**src/rtl/sram_req_ctrl_if.sv**
```systemverilog
// Host request/response and SRAM-stage signal bundle for sram_req_ctrl.
// The slave modport is the controller's view; master is the host/SRAM side.
interface sram_req_ctrl_if #(
  parameter int ADDR_WIDTH = 14,
  parameter int DATA_WIDTH = 8
);
  logic                  req_valid_i;
  logic                  req_ready_o;
  logic                  req_we_i;
  logic [ADDR_WIDTH-1:0] req_addr_i;
  logic [DATA_WIDTH-1:0] req_wdata_i;
  logic                  rsp_valid_o;
  logic                  rsp_ready_i;
  logic [DATA_WIDTH-1:0] rsp_rdata_o;
  logic                  sram_read_o;
  logic                  sram_write_o;
  logic [ADDR_WIDTH-1:0] sram_addr_o;
  logic [DATA_WIDTH-1:0] sram_wdata_o;
  logic                  sram_rvalid_i;
  logic [DATA_WIDTH-1:0] sram_rdata_i;

  modport slave (
    input  req_valid_i, req_we_i, req_addr_i, req_wdata_i, rsp_ready_i,
           sram_rvalid_i, sram_rdata_i,
    output req_ready_o, rsp_valid_o, rsp_rdata_o,
           sram_read_o, sram_write_o, sram_addr_o, sram_wdata_o
  );

  modport master (
    output req_valid_i, req_we_i, req_addr_i, req_wdata_i, rsp_ready_i,
           sram_rvalid_i, sram_rdata_i,
    input  req_ready_o, rsp_valid_o, rsp_rdata_o,
           sram_read_o, sram_write_o, sram_addr_o, sram_wdata_o
  );
endinterface

```
**src/rtl/sram_req_ctrl.sv**
```systemverilog
// Host front end for the single-port SRAM stage: credit-gated request issue,
// in-flight read tracking, fall-through response FIFO and a whole-array fill engine.
module sram_req_ctrl #(
  parameter int                    ADDR_WIDTH   = 14,
  parameter int                    DATA_WIDTH   = 8,
  parameter int                    RSP_DEPTH    = 4,
  parameter int                    READ_LATENCY = 2,
  parameter logic [DATA_WIDTH-1:0] INIT_DATA    = '0
) (
  input  logic clk_i,
  input  logic rst_i,
  input  logic init_i,
  output logic init_busy_o,
  output logic init_done_o,
  output logic err_o,
  sram_req_ctrl_if.slave bus
);

  localparam int CNT_W  = $clog2(RSP_DEPTH + 1);
  localparam int PTR_W  = (RSP_DEPTH > 1) ? $clog2(RSP_DEPTH) : 1;
  localparam int DROP_W = $clog2(READ_LATENCY + 1);

  localparam logic [0:0] ST_INIT = 1'b0;
  localparam logic [0:0] ST_IDLE = 1'b1;

  logic [0:0]            state;
  logic [ADDR_WIDTH-1:0] fill_addr;
  logic [CNT_W-1:0]      outstanding;
  logic [CNT_W-1:0]      fifo_count;
  logic [PTR_W-1:0]      wr_ptr;
  logic [PTR_W-1:0]      rd_ptr;
  logic [DATA_WIDTH-1:0] fifo_mem [RSP_DEPTH];
  logic [DROP_W-1:0]     drop_cnt;
  logic                  err_q;

  logic in_init, in_idle, fill_last, credit_ok, req_ready;
  logic issue_read, issue_write, fifo_full, pop;
  logic rsp_live, spurious, overflow, rsp_ret, push;

  function automatic logic [PTR_W-1:0] ptr_next(input logic [PTR_W-1:0] p);
    return (p == PTR_W'(RSP_DEPTH - 1)) ? '0 : p + 1'b1;
  endfunction

  assign in_init     = (state == ST_INIT);
  assign in_idle     = (state == ST_IDLE);
  assign fill_last   = (fill_addr == '1);
  assign credit_ok   = ({1'b0, fifo_count} + {1'b0, outstanding}) < (CNT_W + 1)'(RSP_DEPTH);
  assign req_ready   = in_idle & ~init_i & (bus.req_we_i | credit_ok);
  assign issue_read  = bus.req_valid_i & req_ready & ~bus.req_we_i;
  assign issue_write = bus.req_valid_i & req_ready & bus.req_we_i;

  assign bus.req_ready_o  = req_ready;
  assign bus.sram_read_o  = issue_read;
  assign bus.sram_write_o = in_init | issue_write;
  assign bus.sram_addr_o  = in_init ? fill_addr : bus.req_addr_i;
  assign bus.sram_wdata_o = in_init ? INIT_DATA : bus.req_wdata_i;
  assign init_busy_o      = in_init;
  assign init_done_o      = in_init & fill_last;
  assign err_o            = err_q;

  assign fifo_full       = (fifo_count == CNT_W'(RSP_DEPTH));
  assign bus.rsp_valid_o = (fifo_count != '0);
  assign bus.rsp_rdata_o = fifo_mem[rd_ptr];
  assign pop             = bus.rsp_valid_o & bus.rsp_ready_i;

  // Returns inside the post-reset window belong to reads discarded by the reset.
  assign rsp_live = bus.sram_rvalid_i & (drop_cnt == '0);
  assign spurious = rsp_live & (outstanding == '0);
  assign rsp_ret  = rsp_live & ~spurious;
  assign overflow = rsp_ret & fifo_full & ~pop;
  assign push     = rsp_ret & ~overflow;

  always_ff @(posedge clk_i) begin
    if (rst_i) begin
      state     <= ST_INIT;
      fill_addr <= '0;
    end else if (in_init) begin
      fill_addr <= fill_addr + 1'b1;
      if (fill_last) state <= ST_IDLE;
    end else if (init_i) begin
      state <= ST_INIT;
    end
  end

  always_ff @(posedge clk_i) begin
    if (rst_i) begin
      outstanding <= '0;
      drop_cnt    <= DROP_W'(READ_LATENCY);
      err_q       <= 1'b0;
    end else begin
      if (issue_read && !rsp_ret) outstanding <= outstanding + 1'b1;
      else if (!issue_read && rsp_ret) outstanding <= outstanding - 1'b1;
      if (drop_cnt != '0) drop_cnt <= drop_cnt - 1'b1;
      if (spurious || overflow) err_q <= 1'b1;
    end
  end

  always_ff @(posedge clk_i) begin
    if (rst_i) begin
      wr_ptr     <= '0;
      rd_ptr     <= '0;
      fifo_count <= '0;
      for (int i = 0; i < RSP_DEPTH; i++) fifo_mem[i] <= '0;
    end else begin
      if (push) begin
        fifo_mem[wr_ptr] <= bus.sram_rdata_i;
        wr_ptr           <= ptr_next(wr_ptr);
      end
      if (pop) rd_ptr <= ptr_next(rd_ptr);
      if (push && !pop) fifo_count <= fifo_count + 1'b1;
      else if (!push && pop) fifo_count <= fifo_count - 1'b1;
    end
  end

endmodule
```
**src/flat_wrapper.sv**
```systemverilog
// flat-port wrapper written by rule: the top's interface ports become plain ports
module sram_req_ctrl_flat 
#(
  parameter int                    ADDR_WIDTH   = 14,
  parameter int                    DATA_WIDTH   = 8,
  parameter int                    RSP_DEPTH    = 4,
  parameter int                    READ_LATENCY = 2,
  parameter logic [DATA_WIDTH-1:0] INIT_DATA    = '0
)
  (clk_i, rst_i, init_i, init_busy_o, init_done_o, err_o, bus_req_valid_i, bus_req_we_i, bus_req_addr_i, bus_req_wdata_i, bus_rsp_ready_i, bus_sram_rvalid_i, bus_sram_rdata_i, bus_req_ready_o, bus_rsp_valid_o, bus_rsp_rdata_o, bus_sram_read_o, bus_sram_write_o, bus_sram_addr_o, bus_sram_wdata_o);
  sram_req_ctrl_if #(.ADDR_WIDTH(ADDR_WIDTH), .DATA_WIDTH(DATA_WIDTH)) bus_i ();
  input  logic clk_i;
  input  logic rst_i;
  input  logic init_i;
  output logic init_busy_o;
  output logic init_done_o;
  output logic err_o;
  input wire logic [$bits(bus_i.req_valid_i)-1:0] bus_req_valid_i;
  input wire logic [$bits(bus_i.req_we_i)-1:0] bus_req_we_i;
  input wire logic [$bits(bus_i.req_addr_i)-1:0] bus_req_addr_i;
  input wire logic [$bits(bus_i.req_wdata_i)-1:0] bus_req_wdata_i;
  input wire logic [$bits(bus_i.rsp_ready_i)-1:0] bus_rsp_ready_i;
  input wire logic [$bits(bus_i.sram_rvalid_i)-1:0] bus_sram_rvalid_i;
  input wire logic [$bits(bus_i.sram_rdata_i)-1:0] bus_sram_rdata_i;
  output wire logic [$bits(bus_i.req_ready_o)-1:0] bus_req_ready_o;
  output wire logic [$bits(bus_i.rsp_valid_o)-1:0] bus_rsp_valid_o;
  output wire logic [$bits(bus_i.rsp_rdata_o)-1:0] bus_rsp_rdata_o;
  output wire logic [$bits(bus_i.sram_read_o)-1:0] bus_sram_read_o;
  output wire logic [$bits(bus_i.sram_write_o)-1:0] bus_sram_write_o;
  output wire logic [$bits(bus_i.sram_addr_o)-1:0] bus_sram_addr_o;
  output wire logic [$bits(bus_i.sram_wdata_o)-1:0] bus_sram_wdata_o;
  assign bus_i.req_valid_i = bus_req_valid_i;
  assign bus_i.req_we_i = bus_req_we_i;
  assign bus_i.req_addr_i = bus_req_addr_i;
  assign bus_i.req_wdata_i = bus_req_wdata_i;
  assign bus_i.rsp_ready_i = bus_rsp_ready_i;
  assign bus_i.sram_rvalid_i = bus_sram_rvalid_i;
  assign bus_i.sram_rdata_i = bus_sram_rdata_i;
  assign bus_req_ready_o = bus_i.req_ready_o;
  assign bus_rsp_valid_o = bus_i.rsp_valid_o;
  assign bus_rsp_rdata_o = bus_i.rsp_rdata_o;
  assign bus_sram_read_o = bus_i.sram_read_o;
  assign bus_sram_write_o = bus_i.sram_write_o;
  assign bus_sram_addr_o = bus_i.sram_addr_o;
  assign bus_sram_wdata_o = bus_i.sram_wdata_o;
  sram_req_ctrl #(.ADDR_WIDTH(ADDR_WIDTH), .DATA_WIDTH(DATA_WIDTH), .RSP_DEPTH(RSP_DEPTH), .READ_LATENCY(READ_LATENCY), .INIT_DATA(INIT_DATA)) u_core (.clk_i(clk_i), .rst_i(rst_i), .init_i(init_i), .init_busy_o(init_busy_o), .init_done_o(init_done_o), .err_o(err_o), .bus(bus_i));
endmodule
```
**config.mk**
```make
export PLATFORM = asap7
export DESIGN_NAME = sram_req_ctrl_flat
export DESIGN_NICKNAME = d
export VERILOG_FILES = /design/src/rtl/sram_req_ctrl_if.sv /design/src/rtl/sram_req_ctrl.sv /design/src/flat_wrapper.sv
export SDC_FILE = /design/constraint.sdc
export NUM_CORES = 1
export LEC_CHECK = 0
export BUFFER_PORTS_ARGS = -buffer_cell BUFx2_ASAP7_75t_R
export CAP_MARGIN = 40
export CORE_MARGIN = 1
export CORE_UTILIZATION = 25
export CORNER = TC
export CTS_CLUSTER_DIAMETER = 10
export CTS_CLUSTER_SIZE = 30
export DETAILED_ROUTE_END_ITERATION = 10
export GPL_ROUTABILITY_DRIVEN = 0
export HOLD_SLACK_MARGIN = 2.0
export PLACE_DENSITY = 0.53
export SYNTH_ARGS = -nofsm -noshare
export SYNTH_HDL_FRONTEND = slang
export SYNTH_SLANG_ARGS = --single-unit
```
**constraint.sdc**
```tcl
# times in ps, capacitances in fF
create_clock -name clk_i -period 400 [get_ports clk_i]
set_clock_uncertainty 15 [all_clocks]
set_input_delay 80 -clock clk_i [delete_from_list [all_inputs] [get_ports clk_i]]
set_output_delay 80 -clock clk_i [all_outputs]
set_load 2 [all_outputs]
```
==> results of run 1 <==
sequential cells by signal, summed over array words and instances (netlist names), named ones only:
register            cells
u_core.fifo_count       3
u_core.err_o            1
u_core.in_idle          1
u_core.fifo_mem        32
u_core.fill_addr       14
u_core.outstanding      3
u_core.rd_ptr           2
u_core.wr_ptr           2
u_core.drop_cnt         2
Yosys cell counts (all sizes together):
cell type	instances	area share (%)
DFFHQN	62	38
AO211	1	0.49
OAI21	43	11
AOI211	1	0.37
OR5	2	0.49
BUF	25	4.9
AND4	2	0.43
OA211	10	2.5
XNOR2	4	1.4
OR2	6	1.1
NAND2	32	5.9
OA21	28	6.1
AO21	27	5.0
OR4	10	2.2
NAND3	3	1.0
AND3	17	3.2
NOR2	12	2.2
INV	32	3.0
OR3	9	1.7
NOR3	1	0.34
OAI22	1	0.31
AND2	21	3.9
AOI21	4	0.99
XOR2	4	1.4
AO22	8	2.2
report_power, final:
group	total, mW	internal (mW)	leakage (nW)	switching, mW
clock	0.197	0.124	3.58	0.0732
combinational	0.0198	0.00923	42.5	0.0105
sequential	0.185	0.184	13.6	0.00155
total	0.402	0.317	59.8	0.0853
metal layers:
layer,track usage (%),vias to the layer above,wire length [µm]
M5,1.577,0,26
M2,9.835,1774,359
M1,-,1395,-
M4,3.529,26,116
M7,0,-,0
M6,0,0,0
M3,8.658,162,425
path summary, 6_finish.rpt:
path	start	endpoint	cells after the start
max	u_core.fill_addr[7]$_SDFFE_PP0N_	init_done_o	5
min	rst_i	u_core.outstanding[2]$_SDFFE_PP0P_	2
max reg2reg	u_core.fifo_count[0]$_SDFFE_PP0P_	u_core.fifo_mem[2][0]$_SDFFCE_PN0P_	6
min reg2reg	u_core.drop_cnt[1]$_SDFFE_PP1P_	u_core.drop_cnt[1]$_SDFFE_PP1P_	1
worst reg2reg max path, delay by kind of cell, from the launching register on:
| kind | cells | stage delay, ps |
|---|---|---|
| AO/OA/AOI/OAI | 3 | 83 |
| buffers and inverters | 1 | 37 |
| flip-flops | 1 | 85 |
| AND/OR/NAND/NOR | 2 | 86 |
final cells by class:
cell class                      count  area share, %
Sequential cell                    62          31.67
Clock buffer                       14          4.237
Multi-Input combinational cell    246          44.36
Inverter                           32          2.501
Timing Repair Buffer               89          11.87
Tap cell                          100          5.105
Clock inverter                      2         0.2552
cells by family after synthesis:
family | Yosys count
compound gates | 123
xor+xnor | 8
buf+inv | 57
flops | 62
simple gates | 115
placed cells by master (no fill, tap or decap), types with 9 or more instances in the layout:
cell type	instances
INVx1_ASAP7_75t_R	30
DFFHQNx1_ASAP7_75t_R	61
NOR2x1_ASAP7_75t_R	12
OR4x1_ASAP7_75t_R	10
OA21x2_ASAP7_75t_R	28
BUFx3_ASAP7_75t_R	15
AND3x1_ASAP7_75t_R	17
AO21x1_ASAP7_75t_R	27
BUFx4_ASAP7_75t_R	9
OA211x2_ASAP7_75t_R	10
OAI21x1_ASAP7_75t_R	43
OR3x1_ASAP7_75t_R	9
NAND2x1_ASAP7_75t_R	32
BUFx2_ASAP7_75t_R	74
AND2x2_ASAP7_75t_R	21
timing repair:
item                                    4_1_cts  5_1_grt
resized for setup                             0        1
endpoints found under the hold margin         0        0
pin swaps                                     0        2
hold buffers                                  0        0
setup buffers                                 5        2
endpoints found under the setup margin        1        9
==> insert_results.sql, run 1 <==
INSERT INTO impl_metrics (metric_group, metric, value, unit) VALUES
('outcome', 'status', 'finished, final reports clean', ''),
('synth', 'syn_nets', '402', ''),
('clock_tree', 'tritoncts.num_buffers', '9', ''),
('global_routing', 'grt_first_pass_wirelength', '1510', 'µm'),
('synth', 'post_synth_xor_area_fraction', '2.722', '%'),
('clock_tree', 'htreeDepth', '3', ''),
('worst_setup_path', 'startpoint_types', 'register', ''),
('detailed_routing', 'route.final.wire_length', '927', 'µm'),
('sta', 'hold_slack', '22.09', 'ps'),
('place', 'post-dp-hpwl', '663.6', 'µm'),
('sta', 'min_period', '387.1', 'ps'),
('die', 'die_height', '15.73', 'µm'),
('synth', 'post_synth_fa_ha_maj_area_fraction', '0', '%'),
('sta', 'finalWorstSetupSlack', '12.95', 'ps'),
('clock_tree', 'clkTransAtPathRegs', '22', 'ps'),
('place', 'io_buffer_count', '73', ''),
('synth', 'area_fraction_in_compound_gates_after_synthesis', '28.58', '%'),
('detailed_routing', 'vias', '3357', ''),
('worst_setup_path', 'cells_along_the_critical_path', 'OR5x1 > OR5x1 > OR4x1 > INVx2 > BUFx2', ''),
('detailed_routing', 'first_iter_violations', '91', ''),
('power_and_ir_drop', 'leakage', '59.77', 'nW'),
('final_layout', 'nets', '477', ''),
('clock_tree', 'clockBufferDepth', '2', ''),
('power_and_ir_drop', 'p_total', '0.4019', 'mW'),
('final_layout', 'antennaDiodeCount', '0', ''),
('global_routing', 'track_usage', '4.781', '%'),
('clock_tree', 'clockRootBuffer', 'BUFx4_ASAP7_75t_R', ''),
('worst_setup_path', 'critPathCaptureType', 'output pin', ''),
('die', 'io_pins', '74', ''),
('synth', 'synth.ff_latch_count', '62', ''),
('worst_setup_path', 'critical_path.n_buffers_inverters', '2', ''),
('worst_setup_path', 'slowest_delay', '56', 'ps'),
('synth', 'synth_comb_area_leader', 'compound AO/OA/AOI/OAI gates', ''),
('flow_run', 'cap_violations', '0', ''),
('worst_setup_path', 'worst-endpoint-required', '305', 'ps'),
('synth', 'synth.yosys.warnings', '1', ''),
('sta', 'rsz0062_at_grt', 'no', ''),
('synth', 'gate_count_after_technology_mapping', '365', ''),
('clock_tree', 'tritoncts', 'built', ''),
('die', 'design.core.area', '184.4', 'µm²'),
('global_routing', 'total_gr_overflow', '0', ''),
('die', 'floorplan.die.width', '15.73', 'µm'),
('clock_tree', 'clkLatencyLatePin', '64', 'ps'),
('power_and_ir_drop', 'ir_worst_vdd', '2.086', 'mV'),
('sta', 'layout_worst_path_cycle_share', '96.76', '%'),
('final_layout', 'drive_gt1_share', '40.90', '%'),
('synth', 'synth_cell_type_count', '29', ''),
('global_routing', 'pin_count_of_the_biggest_net_entering_global_routing', '33', ''),
('sta', 'final_count_of_pins_violating_max_slew', '0', ''),
('sta', 'setup_viol_count_final', '0', ''),
('clock_tree', 'cts_num_sinks', '62', ''),
('worst_setup_path', 'cp_common_cell', 'OR5x1_ASAP7_75t_R', ''),
('synth', 'synth.yosys.seq_area_share', '38.35', '%'),
('sta', 'hold_viol_final', '0', ''),
('sta', 'max_clock_freq', '2584', 'MHz'),
('detailed_routing', 'drt-pass1-iter-count', '4', ''),
('detailed_routing', 'drt-wirelength-per-cell', '1.701', 'µm'),
('die', 'core.rowCount', '50', ''),
('sta', 'worst-slew-pin-transition', '106.1', 'ps'),
('power_and_ir_drop', 'power_density', '7036', 'nW/µm²'),
('place', 'detailedPlace.worstSlack', '66.28', 'ps'),
('die', 'floorplan.initialDensity', '25.56', '%'),
('sta', 'maxSlewHeadroom', '66.86', '%'),
('synth', 'syn_area', '47.14', 'µm²'),
('worst_setup_path', 'crit_type', 'reg -> out', ''),
('detailed_routing', 'remaining_routing_drc_violations', '0', ''),
('global_routing', 'grt_pass1_vias', '3305', ''),
('final_layout', 'synthToLayoutAreaGrowth', '21.19', '%'),
('worst_setup_path', 'worst-endpoint-arrival', '292', 'ps'),
('die', 'dieArea', '247.5', 'µm²'),
('worst_hold_path', 'hp-class', 'in -> reg', '');
Power figures use the tool's default switching activity.
==> run 2: changes to the inputs <==
--- a/config.mk
+++ b/config.mk
@@ -11,5 +11,4 @@
 export CORE_UTILIZATION = 25
 export CORNER = TC
-export CTS_CLUSTER_DIAMETER = 10
 export CTS_CLUSTER_SIZE = 30
 export DETAILED_ROUTE_END_ITERATION = 10
==> constraint.sdc (replaced) <==
# times in ps, capacitances in fF
create_clock -name clk_i -period 400 [get_ports clk_i]
set_clock_uncertainty 15 [all_clocks]
set_input_delay 20 -clock clk_i [delete_from_list [all_inputs] [get_ports clk_i]]
set_output_delay 20 -clock clk_i [all_outputs]
set_load 2 [all_outputs]
==> run 2 against run 1 <==
  * First-iteration DRC count shrank 25%
  * Utilization is 0.55 points higher
  * Via count is 0.80% higher
  * Largest cell class unchanged
  * Wire length decreased by 0.22%
  * Largest power group is now registers
  * Cell count increased by 5.7%
==> insert_results.sql, run 2 (synthesis results as in run 1) <==
INSERT INTO impl_metrics (metric_group, metric, value, unit) VALUES
('outcome', 'status', 'finished, final reports clean', ''),
('final_layout', 'drive_gt1_share', '44.54', '%'),
('worst_setup_path', 'worst-path-max-fanout', '9', ''),
('global_routing', 'track_usage', '4.739', '%'),
('die', 'die_height', '15.73', 'µm'),
('power_and_ir_drop', 'p_switching', '0.08500', 'mW'),
('worst_setup_path', 'worst-endpoint-arrival', '346', 'ps'),
('sta', 'max_clock_freq', '2628', 'MHz'),
('final_layout', 'synthToLayoutAreaGrowth', '23.35', '%'),
('place', 'placedInstanceArea', '53.79', 'µm²'),
('clock_tree', 'cts_hold_buf', '37', ''),
('power_and_ir_drop', 'p_int', '0.2498', 'mW'),
('sta', 'layout_worst_path_cycle_share', '95.14', '%'),
('clock_tree', 'cts_repair_resize_count', '0', ''),
('clock_tree', 'tritoncts', 'built', ''),
('worst_setup_path', 'startpoint_types', 'register', ''),
('worst_setup_path', 'setup.worst_path.start', 'u_core.fill_addr[4]$_SDFFE_PP0N_', ''),
('sta', 'hold_viol_final', '0', ''),
('power_and_ir_drop', 'leakage', '59.25', 'nW'),
('worst_hold_path', 'hp-class', 'in -> reg', ''),
('final_layout', 'utilization', '31.53', '%'),
('final_layout', 'design_area', '58.15', 'µm²'),
('clock_tree', 'tritoncts.num_buffers', '9', ''),
('clock_tree', 'postCtsSetupBuffers', '0', ''),
('sta', 'hold_slack', '8.244', 'ps'),
('global_routing', 'grt_first_pass_wirelength', '1519', 'µm'),
('sta', 'rsz0062_at_grt', 'no', ''),
('die', 'design.core.area', '184.4', 'µm²'),
('worst_setup_path', 'crit_type', 'reg -> out', ''),
('final_layout', 'largest_register_ff_count', '32', ''),
('worst_setup_path', 'regToRegStartpoint', 'u_core.fill_addr[4]$_SDFFE_PP0N_', ''),
('sta', 'min_period', '380.5', 'ps'),
('worst_setup_path', 'critPathCaptureType', 'output pin', ''),
('power_and_ir_drop', 'power_density', '5758', 'nW/µm²'),
('sta', 'timing.setup.tns', '0', 'ps'),
('power_and_ir_drop', 'seq_power_share', '55.4', '%'),
('worst_hold_path', 'hold_path.startpoint', 'init_i', ''),
('sta', 'setup_viol_count_final', '0', ''),
('power_and_ir_drop', 'pwr-share-comb', '7.3', '%'),
('die', 'core.rowCount', '50', ''),
('sta', 'maxSlewHeadroom', '68.78', '%'),
('clock_tree', 'clkTransAtPathRegs', '22', 'ps'),
('power_and_ir_drop', 'clockPowerShare', '37.3', '%'),
('clock_tree', 'clockBufferDepth', '2', ''),
('final_layout', 'largestRegisters', 'u_core.fifo_mem (32), u_core.fill_addr (14)', ''),
('power_and_ir_drop', 'ir_worst_vdd', '1.500', 'mV'),
('detailed_routing', 'via_per_inst', '5.875', ''),
('die', 'io_pins', '74', ''),
('global_routing', 'grt_pass1_vias', '3299', ''),
('detailed_routing', 'first_iter_violations', '68', ''),
('die', 'dieArea', '247.5', 'µm²'),
('final_layout', 'layout_common_cells', '113 x BUFx2_ASAP7_75t_R, 62 x DFFHQNx1_ASAP7_75t_R, 43 x OAI21x1_ASAP7_75t_R', ''),
('clock_tree', 'htreeDepth', '3', ''),
('detailed_routing', 'antenna_left', '0', ''),
('detailed_routing', 'drt-wirelength-per-cell', '1.606', 'µm'),
('die', 'floorplan.die.width', '15.73', 'µm'),
('clock_tree', 'clkLatencyLatePin', '63', 'ps'),
('flow_run', 'cap_violations', '0', ''),
('detailed_routing', 'drt-pass1-iter-count', '3', ''),
('detailed_routing', 'vias', '3384', ''),
('sta', 'worst-slew-pin-transition', '99.90', 'ps'),
('final_layout', 'mostFrequentLayoutCell', 'BUFx2_ASAP7_75t_R', ''),
('worst_setup_path', 'worst-endpoint-required', '365', 'ps'),
('clock_tree', 'cts_num_sinks', '62', ''),
('final_layout', 'finalNonFillerCells', '576', ''),
('final_layout', 'nets', '508', ''),
('place', 'post-dp-hpwl', '652.5', 'µm'),
('die', 'floorplan.initialDensity', '25.56', '%'),
('detailed_routing', 'route.final.wire_length', '925', 'µm'),
('detailed_routing', 'remaining_routing_drc_violations', '0', ''),
('final_layout', 'top_register', 'u_core.fifo_mem', ''),
('sta', 'final_count_of_pins_violating_max_slew', '0', ''),
('power_and_ir_drop', 'switching_share', '25.39', '%'),
('place', 'number_of_cells_in_the_design_after_placement', '521', ''),
('final_layout', 'antennaDiodeCount', '0', ''),
('place', 'io_buffer_count', '73', ''),
('global_routing', 'pin_count_of_the_biggest_net_entering_global_routing', '33', ''),
('clock_tree', 'clockRootBuffer', 'BUFx4_ASAP7_75t_R', ''),
('global_routing', 'total_gr_overflow', '0', '');
run 2: cell types whose count changed in the layout (fill, tap and decap cells not counted):
cell	before	now
BUFx2_ASAP7_75t_R	74	113
BUFx24_ASAP7_75t_R	3	0
BUFx3_ASAP7_75t_R	15	8
BUFx6f_ASAP7_75t_R	1	0
DFFHQNx1_ASAP7_75t_R	61	62
DFFHQNx2_ASAP7_75t_R	1	0
INVx3_ASAP7_75t_R	2	4
INVx6_ASAP7_75t_R	0	1
run 2: path summary, 6_finish.rpt:
check	endpoint	slack (ps)	cells after the start
hold reg to reg	u_core.fill_addr[7]$_SDFFE_PP0N_	46	1
setup reg to reg	u_core.fill_addr[13]$_SDFFE_PP0N_	75	5
hold / removal	u_core.in_idle$_SDFF_PP0_	8	5
setup / recovery	init_done_o	19	5
run 2: power groups by stage:
stage,sequential (mW),combinational [mW],clock (mW)
6_report,0.185,0.0245,0.125
5_1_grt,0.185,0.0260,0.134
4_1_cts,0.185,0.0244,0.128
3_5_place_dp,0.193,0.0197,0
3_3_place_gp,0.193,0.0196,0
2_1_floorplan,0.193,0.00973,0
run 2: through the flow:
stage	worst slack, ps	power [mW]
after floorplan	92.35	0.2026
after global routing	6.646	0.3458
after CTS	16.91	0.3376
after global placement	79.41	0.2127
final	19.46	0.3348
after detailed placement	75.60	0.2128
run 2: final cells by class:
type                            instances  area, µm²
Timing Repair Buffer                  120      8.865
Sequential cell                        62      18.08
Clock buffer                           11      1.108
Inverter                               32      1.429
Multi-Input combinational cell        246      25.34
Tap cell                              100      2.916
Clock inverter                          5     0.4082
Fill cell                             847      126.3
run 2: routing by layer:
layer / track usage, % / up-vias / wire length (µm)
M2: 10.36 / 1758 / 392
M3: 8.425 / 141 / 405
M6: 0 / 0 / 0
M4: 3.353 / 28 / 105
M7: 0 / - / 0
M5: 1.228 / 0 / 22
M1: - / 1457 / -
run 2: critical path: stages, from the launching register on:
cell and delay (ps):
DFFHQNx1_ASAP7_75t_R 71, OR5x1_ASAP7_75t_R 49, OR5x1_ASAP7_75t_R 79, OR4x1_ASAP7_75t_R 51, INVx2_ASAP7_75t_R 11, BUFx2_ASAP7_75t_R 21
==> run 3: changes to the inputs <==
Settings changed: CTS_BUF_LIST set to BUFx4_ASAP7_75t_R BUFx8_ASAP7_75t_R BUFx16f_ASAP7_75t_R, REMOVE_ABC_BUFFERS set to 1.
==> run 3 against run 2 <==
  * Via count rose by 0.12%
  * Cell area fell by 1.1%
  * Critical path depth did not move
  * Wire length fell by 0.32%
  * Clock-buffer cell count rose by 2
  * Setup slack improved by 3.1 ps
  * Die area did not move
  * Non-clock buffer count fell by 11
  * Register-to-register slack got worse by 8 ps
  * Power rose by 2.9%
  * Critical path type unchanged
  * Critical endpoint unchanged
  * Largest cell class unchanged
==> insert_results.sql, run 3 (synthesis results as in run 1) <==
INSERT INTO impl_metrics (metric_group, metric, value, unit) VALUES
('sta', 'rsz0062_at_grt', 'no', ''),
('final_layout', 'largest_register_ff_count', '32', ''),
('detailed_routing', 'dr_wl_m3', '412', 'µm'),
('power_and_ir_drop', 'pwr-share-comb', '6.8', '%'),
('final_layout', 'largestRegisters', 'u_core.fifo_mem (32), u_core.fill_addr (14)', ''),
('worst_hold_path', 'hp-class', 'in -> reg', ''),
('clock_tree', 'postCtsSetupBuffers', '0', ''),
('global_routing', 'total_gr_overflow', '0', ''),
('worst_setup_path', 'crit_type', 'reg -> out', ''),
('detailed_routing', 'wirelength_m2', '383', 'µm'),
('final_layout', 'top_register', 'u_core.fifo_mem', ''),
('detailed_routing', 'routed.top_layer', 'M5', ''),
('detailed_routing', 'vias', '3388', ''),
('sta', 'min_period', '377.4', 'ps'),
('detailed_routing', 'remaining_routing_drc_violations', '0', ''),
('clock_tree', 'tritoncts', 'built', ''),
('worst_setup_path', 'worst-endpoint-arrival', '342', 'ps'),
('sta', 'hold_viol_final', '0', ''),
('sta', 'setup_viol_count_final', '0', ''),
('power_and_ir_drop', 'switching_share', '23.22', '%'),
('worst_setup_path', 'critPathCaptureType', 'output pin', ''),
('worst_setup_path', 'critical_path.n_buffers_inverters', '2', ''),
('die', 'dieArea', '247.5', 'µm²'),
('clock_tree', 'tritoncts.num_buffers', '9', ''),
('final_layout', 'antennaDiodeCount', '0', ''),
('detailed_routing', 'antenna_left', '0', ''),
('worst_setup_path', 'cells_along_the_critical_path', 'OR5x1 > OR5x1 > OR4x1 > INVx2 > BUFx2', ''),
('flow_run', 'cap_violations', '0', ''),
('worst_setup_path', 'r2r.worst_path.cells', '5', ''),
('final_layout', 'drive_gt1_share', '43.23', '%'),
('worst_setup_path', 'slowest_delay', '78', 'ps'),
('sta', 'layout_worst_path_cycle_share', '94.35', '%'),
('place', 'detailedPlace.worstSlack', '67.97', 'ps'),
('sta', 'worst-slew-pin-transition', '160.5', 'ps'),
('sta', 'final_count_of_pins_violating_max_slew', '0', ''),
('power_and_ir_drop', 'seq_power_share', '53.9', '%'),
('power_and_ir_drop', 'ir_worst_vdd', '2.238', 'mV'),
('die', 'design.core.area', '184.4', 'µm²'),
('place', 'io_buffer_count', '73', ''),
('clock_tree', 'clkLatencyLatePin', '61', 'ps'),
('power_and_ir_drop', 'clockPowerShare', '39.3', '%'),
('detailed_routing', 'drt-wirelength-per-cell', '1.632', 'µm'),
('die', 'core.rowCount', '50', ''),
('final_layout', 'nets', '497', ''),
('detailed_routing', 'm4_wirelength', '75', 'µm'),
('die', 'io_pins', '74', ''),
('sta', 'timing.setup.tns', '0', 'ps'),
('sta', 'finalWorstSetupSlack', '22.60', 'ps'),
('clock_tree', 'clockBufferDepth', '2', ''),
('clock_tree', 'cts_num_sinks', '62', ''),
('sta', 'maxSlewHeadroom', '49.84', '%'),
('detailed_routing', 'first_iter_violations', '101', ''),
('place', 'post-dp-hpwl', '694.1', 'µm'),
('worst_setup_path', 'startpoint_types', 'register', ''),
('global_routing', 'grt_pass1_vias', '3234', ''),
('sta', 'max_clock_freq', '2650', 'MHz'),
('power_and_ir_drop', 'p_int', '0.2644', 'mW'),
('die', 'floorplan.die.width', '15.73', 'µm'),
('final_layout', 'synthToLayoutAreaGrowth', '21.99', '%'),
('clock_tree', 'clkTransAtPathRegs', '22', 'ps'),
('clock_tree', 'clockRootBuffer', 'BUFx4_ASAP7_75t_R', ''),
('clock_tree', 'cts_repair_resize_count', '0', ''),
('detailed_routing', 'drt-pass1-iter-count', '2', ''),
('detailed_routing', 'route.final.wire_length', '922', 'µm'),
('die', 'floorplan.initialDensity', '25.56', '%'),
('die', 'die_height', '15.73', 'µm'),
('clock_tree', 'htreeDepth', '3', ''),
('final_layout', 'layout_common_cells', '102 x BUFx2_ASAP7_75t_R, 62 x DFFHQNx1_ASAP7_75t_R, 43 x OAI21x1_ASAP7_75t_R', ''),
('final_layout', 'mostFrequentLayoutCell', 'BUFx2_ASAP7_75t_R', ''),
('worst_hold_path', 'hold_path_depth', '4', ''),
('worst_setup_path', 'worst-path-max-fanout', '9', ''),
('worst_setup_path', 'worst-endpoint-required', '365', 'ps'),
('worst_setup_path', 'cp_common_cell', 'OR5x1_ASAP7_75t_R', ''),
('worst_setup_path', 'crit_cells', '5', ''),
('global_routing', 'grt_first_pass_wirelength', '1486', 'µm'),
('detailed_routing', 'via_per_inst', '5.996', ''),
('worst_setup_path', 'timing.critical_path.max_delay_family', 'simple AND/OR/NAND/NOR gates', ''),
('power_and_ir_drop', 'p_switching', '0.07996', 'mW'),
('outcome', 'status', 'finished, final reports clean', ''),
('global_routing', 'pin_count_of_the_biggest_net_entering_global_routing', '33', ''),
('worst_setup_path', 'cp_slowest_cell', 'OR5x1_ASAP7_75t_R', ''),
('global_routing', 'track_usage', '4.652', '%'),
('power_and_ir_drop', 'power_density', '5990', 'nW/µm²'),
('power_and_ir_drop', 'leakage', '58.45', 'nW');
run 3: cell types whose count changed in the layout (fill, tap and decap cells not counted), sizes merged:
cell / change
BUF: -9
INV: -2
run 3: per-stage QoR:
stage,util [%],instance area (µm²),instances,total power [mW],hold slack [ps]
after CTS,31.10,57.36,563,0.3467,2.092
after global placement,29.11,53.70,520,0.2130,35.59
after global routing,31.18,57.50,565,0.3536,2.656
after floorplan,-,44.85,340,0.2002,-0.2909
final,31.18,57.50,565,0.3444,3.760
after detailed placement,29.11,53.70,520,0.2131,35.55
run 3: final timing paths:
path | endpoint | from | slack (ps)
min reg2reg | u_core.drop_cnt[1]$_SDFFE_PP1P_ | u_core.drop_cnt[1]$_SDFFE_PP1P_ | 47
max reg2reg | u_core.fifo_mem[0][2]$_SDFFCE_PN0P_ | u_core.fifo_count[2]$_SDFFE_PP0P_ | 67
max | init_done_o | u_core.fill_addr[4]$_SDFFE_PP0N_ | 23
min | u_core.outstanding[2]$_SDFFE_PP0P_ | rst_i | 4
run 3: worst reg2reg max path, stage delays in order (launching register included):
cell                  delay [ps]
DFFHQNx1_ASAP7_75t_R          85
NOR2x1_ASAP7_75t_R            30
AO211x2_ASAP7_75t_R           41
OR4x1_ASAP7_75t_R             99
OAI21x1_ASAP7_75t_R           26
OA21x2_ASAP7_75t_R            25
run 3: power groups by stage:
stage	Sequential [mW]	Clock, mW	Combinational [mW]
after floorplan	0.193	0	0.00735
after global placement	0.193	0	0.0199
after detailed placement	0.193	0	0.0200
after CTS	0.186	0.138	0.0235
after global routing	0.185	0.143	0.0248
final	0.186	0.135	0.0235
run 3: per-layer routing:
metal	vias to the layer above	track usage (%)
M3	130	8.437
M1	1435	-
M4	52	2.315
M6	0	0
M7	-	0
M2	1771	10.54
M5	0	1.577
run 3: cell type report:
cell class | instances | area, µm²
fillers | 880 | 126.9
repair buffers | 109 | 8.048
flip-flops and latches | 62 | 18.08
multi-input cells | 246 | 25.34
well taps | 100 | 2.916
clock inverters | 3 | 0.2187
clock buffers | 13 | 1.473
inverters | 32 | 1.429
run 3: repair_timing:
item | 4_1_cts | 5_1_grt
endpoints found under the setup margin | 0 | 0
hold buffers | 27 | 2
endpoints found under the hold margin | 38 | 2
